===== src/rtl/pc_ras_unit.sv =====
// Fetch-stage program counter with redirect/advance priority and a circular
// return-address stack that predicts JR $31 targets from earlier JAL pushes.
module pc_ras_unit #(
    parameter int                WORD_W    = 32,
    parameter logic [WORD_W-1:0] PC_INIT   = 32'h0000_0000,
    parameter int                PC_STEP   = 4,
    parameter int                RAS_DEPTH = 4
) (
    input  logic                           CLK,
    input  logic                           nRST,
    input  logic                           ihit,
    input  logic                           enable_pc,
    input  logic                           redirect,
    input  logic [WORD_W-1:0]              redirect_pc,
    input  logic                           ras_clear,
    input  logic                           fetch_call,
    input  logic                           fetch_ret,
    input  logic [WORD_W-1:0]              fetch_target,
    output logic [WORD_W-1:0]              imemaddr,
    output logic [WORD_W-1:0]              npc,
    output logic                           pred_ret,
    output logic [$clog2(RAS_DEPTH):0]     ras_count,
    output logic                           ras_ovf
);

    localparam int                PTR_W      = $clog2(RAS_DEPTH);
    localparam int                CNT_W      = PTR_W + 1;
    localparam logic [WORD_W-1:0] STEP       = WORD_W'(PC_STEP);
    localparam logic [WORD_W-1:0] ALIGN_MASK = ~(STEP - WORD_W'(1));
    localparam logic [CNT_W-1:0]  RAS_FULL   = CNT_W'(RAS_DEPTH);

    function automatic logic [WORD_W-1:0] align_addr(input logic [WORD_W-1:0] addr);
        return addr & ALIGN_MASK;
    endfunction

    logic [WORD_W-1:0] pc_reg;
    logic [WORD_W-1:0] pc_next;
    logic [PTR_W-1:0]  top_ptr;
    logic [PTR_W-1:0]  push_ptr;
    logic [CNT_W-1:0]  count_reg;
    logic              ovf_reg;
    logic [WORD_W-1:0] ras_mem [RAS_DEPTH];

    logic adv;
    logic ras_empty;
    logic ras_full;
    logic do_push;
    logic do_pop;

    assign adv       = ihit & enable_pc;
    assign ras_empty = (count_reg == '0);
    assign ras_full  = (count_reg == RAS_FULL);
    assign do_push   = ~redirect & adv & fetch_call;
    assign do_pop    = ~redirect & adv & ~fetch_call & fetch_ret & ~ras_empty;
    assign push_ptr  = top_ptr + PTR_W'(1);

    assign imemaddr  = pc_reg;
    assign npc       = pc_reg + STEP;
    assign pred_ret  = do_pop;
    assign ras_count = count_reg;
    assign ras_ovf   = ovf_reg;

    always_comb begin
        pc_next = pc_reg;
        if (redirect) begin
            pc_next = align_addr(redirect_pc);
        end else if (adv) begin
            if (fetch_call) begin
                pc_next = align_addr(fetch_target);
            end else if (do_pop) begin
                pc_next = align_addr(ras_mem[top_ptr]);
            end else begin
                pc_next = npc;
            end
        end
    end

    always_ff @(posedge CLK or negedge nRST) begin
        if (!nRST) begin
            pc_reg <= PC_INIT;
        end else begin
            pc_reg <= pc_next;
        end
    end

    // ras_clear overrides a same-cycle push/pop: the stack ends empty.
    always_ff @(posedge CLK or negedge nRST) begin
        if (!nRST) begin
            top_ptr   <= '0;
            count_reg <= '0;
            ovf_reg   <= 1'b0;
        end else if (ras_clear) begin
            count_reg <= '0;
            ovf_reg   <= 1'b0;
        end else if (do_push) begin
            top_ptr <= push_ptr;
            if (ras_full) begin
                ovf_reg <= 1'b1;
            end else begin
                count_reg <= count_reg + CNT_W'(1);
            end
        end else if (do_pop) begin
            top_ptr   <= top_ptr - PTR_W'(1);
            count_reg <= count_reg - CNT_W'(1);
        end
    end

    // Entry storage carries no reset; a push when full lands on the oldest slot.
    always_ff @(posedge CLK) begin
        if (do_push) begin
            ras_mem[push_ptr] <= npc;
        end
    end

endmodule


===== config.mk =====
export PLATFORM = asap7
export DESIGN_NAME = pc_ras_unit
export DESIGN_NICKNAME = d
export VERILOG_FILES = /design/src/rtl/pc_ras_unit.sv
export SDC_FILE = /design/constraint.sdc
export NUM_CORES = 1
export LEC_CHECK = 0
export BUFFER_PORTS_ARGS = -buffer_cell BUFx2_ASAP7_75t_R
export CAP_MARGIN = 20
export CORE_UTILIZATION = 58
export CORNER = BC
export DETAILED_ROUTE_END_ITERATION = 12
export PLACE_DENSITY = 0.79
export REMOVE_ABC_BUFFERS = 1
export SYNTH_ARGS = -nofsm -noshare
export SYNTH_HDL_FRONTEND = slang
export SYNTH_SLANG_ARGS = --single-unit

===== constraint.sdc =====
# times in ps, capacitances in fF
create_clock -name CLK -period 360 [get_ports CLK]
set_input_delay 72 -clock CLK [delete_from_list [all_inputs] [get_ports CLK]]
set_output_delay 72 -clock CLK [all_outputs]
set_load 2 [all_outputs]

==> results_dict.tcl <==
set metrics [dict create \
    viasPerCell 7.634 \
    fmax_mhz 2855 \
    placed_cells 1148 \
    cts.sinks 156 \
    holdWs_ps 18.63 \
    yosys_most_used_dff "DFFHQNx1" \
    gr-total-overflow 0 \
    finalNonFillerCells 1194 \
    avgRoutedWirePerCell_um 2.284 \
    outcome "finished, final reports clean" \
    die_w_um 16.45 \
    hpwl_mm 1.815 \
    setup_viol 0 \
    antenna_left 0 \
    combPwrFrac 0.390 \
    multi_input_area_sq_um 63.38 \
    min_from "ras_clear" \
    core_area_sq_um 206.3 \
    fillCellCount 1074 \
    synthArstFlopShare 0.2308 \
    cts_buffers 17 \
    drc 0 \
    crit_fanout 7 \
    syn2layout_area_growth_pct 15.31 \
    finalInstanceArea_sq_um 139.7 \
    final_util 0.6769 \
    worstMarginPinSlew_ps 137.2 \
    seq_area_sq_um 48.64 \
    p_sw_mw 1.041 \
    syn_area_per_cell_sq_um 0.1309 \
    grt_max_degree 39 \
    hold_violations 0 \
    critPathKind "reg -> out" \
    vias 9115 \
    layout.nets 1147 \
    hold_path_class "in -> reg" \
    initial_core_util 0.5870 \
    num_io_pins 141 \
    fin_worst_skew_ps 4.530 \
    reg2reg_from "ras_count[0]" \
    clkPwrFrac 0.213 \
    crit_path_start_kind "register" \
    cts_buffer_depth 2 \
    synth_cells 925 \
    internal-power_mw 2.247 \
    ff2ff_path_depth 6 \
    routed_wl_mm 2.727 \
    power.density_mw_per_mm2 23540 \
    cts_tree "done" \
    grt_pass1_wl_mm 4.220 \
    rsz0062_at_grt "false" \
    r2r_end "imemaddr[20]" \
    ys_seq_area_frac 0.4016 \
    fin_crit_ps 350.2 \
    peakVddDrop_mv 6.211 \
    gp_congestion 0.5777 \
    synth_area_sq_um 121.1 \
    path_clk_slew_ps 14 \
    max_slew_margin 0.5713 \
    clkLatencyLatePin_ps 63 \
    pwr-share-seq 0.396 \
    min_to "ras_ovf" \
    rrSetupSlack_ps 105 \
    drive_above_1_share 0.4265 \
    drv_slew 0 \
    grt_pass1_vias 8395 \
    cts_root_buf "BUFx4" \
    layout_worst_path_cycle_share 0.9729 \
    num_rows 53 \
    maxCapViolCount 0 \
    p_sw_frac 0.3166 \
    h-tree-depth 4 \
    yosysTopAreaCell "DFFHQNx1" \
    n_antenna_cell 0 \
    dr.pass1.iters 4 \
    ys_seq_elements 156 \
    io_buffer_count 132 \
    placed_area_sq_um 132.1 \
    hold_depth 2 \
    critPathArrivalTime_ps 278 \
    p_leak_nw 83.71 \
    power_mw 3.288 \
    grtUsageTotal 0.1240 \
    synth_top_area_share 0.2889 \
    cp_data_required_time_ps 288 \
    drtIter0Drc 264 \
    yosysWarnings 1 \
    chipHeight_um 16.45 \
    ys_types 31 \
    worstSetupEndpointType "output pin" \
    dieArea_sq_um 270.6 \
    synth_area_leaders "DFFHQNx1 29%, DFFASRHQNx1 11%, NAND2x1 10%, OA21x2 9.7%, OA211x2 4.5%" \
]
metrics by stage:
stage	setup WS [ps]	TNS [ps]
floorplan	-310.1	-24546
global placement	52.55	0
detailed placement	50.51	0
CTS	1.617	0
global route	0.9335	0
finish	9.757	0
registers in the layout, indices dropped and copies added (netlist names):
register   flops
ras_count      3
top_ptr        2
ras_mem      120
imemaddr      30
ras_ovf        1
cells in the final DEF, fill, tap and decap left out, drive strengths merged, types with 25 or more instances in the layout:
cell type,synthesis,routed
OR2,31,31
DFFASRHQN,36,36
TIEHI,1,36
INV,80,87
OA211,47,47
BUF,75,192
AO21,62,62
OAI21,25,25
AO221,35,35
NOR2,27,27
DFFHQN,120,120
OA21,115,115
OR3,32,32
NAND2,138,138
how the worst max path moves through the flow:
stage,from,end,slack (ps)
after floorplan,top_ptr[0],ras_mem[3][10],-310
after global placement,imemaddr[3],npc[29],53
after detailed placement,imemaddr[3],npc[28],51
after CTS,imemaddr[13],npc[29],2
after global routing,imemaddr[5],npc[16],0.9
final,imemaddr[5],npc[16],10
power by group through the flow:
stage          clock network [mW]  registers, mW  logic, mW
6_report                    0.701           1.30       1.28
5_1_grt                     0.725           1.32       1.34
4_1_cts                     0.703           1.31       1.27
3_5_place_dp                    0           1.33       1.26
3_3_place_gp                    0           1.32       1.25
2_1_floorplan                   0           1.38       1.05
repair_timing:
action / CTS / global route
pin swaps: 2 / 2
endpoints found under the setup margin: 3 / 5
endpoints found under the hold margin: 0 / 0
setup buffers: 3 / 11
gates resized for setup: 1 / 2
hold buffers: 0 / 0
cell type report:
cell class	instances	area share
clock buffer	24	0.03737
clock inverter	8	0.006890
inverter	80	0.02505
multi-input combinational	612	0.4538
sequential	156	0.3483
tap	106	0.02213
tie	40	0.01253
timing repair buffer	168	0.09396
kinds of logic after synthesis:
group | count (synthesis) | synth area share
AOI/OAI and AO/OA | 315 | 0.2900
xor gates and xnor gates | 24 | 0.03178
buffers and inverters | 155 | 0.07548
DFF | 156 | 0.4016
other | 2 | 0.0007223
and+or+nand+nor | 273 | 0.2004
per-layer routing:
metal  vias to the layer above  global-route usage  routed length, um
M1                        3444                   -                  -
M2                        4920              0.2932                989
M3                         659              0.2464               1307
M4                          90             0.03767                352
M5                           2             0.03006                 76
M6                           0                   0                  1
M7                           -                   0                  0
cell usage after synthesis, types with 4 or more instances:
library cell / instances
DFFASRHQNx1: 36
AOI21x1: 6
INVx1: 80
BUFx2: 71
AND2x2: 22
OR4x1: 10
OR3x1: 31
OA22x2: 10
AO21x1: 62
OR5x1: 5
AO32x1: 4
OR2x2: 31
NOR2x1: 27
NAND2x1: 138
AO222x2: 9
OAI21x1: 25
OA21x2: 115
XNOR2x2: 23
OA211x2: 47
AND3x1: 6
DFFHQNx1: 120
AO221x1: 35
worst max-delay path, stage by stage, from the launching register on:
cell and delay [ps]:
DFFASRHQNx1 44, OR5x1 40, BUFx3 21, OR3x2 32
OR4x1 29, XNOR2x2 27, BUFx2 18
No activity file was read; power rests on OpenSTA's default activity.
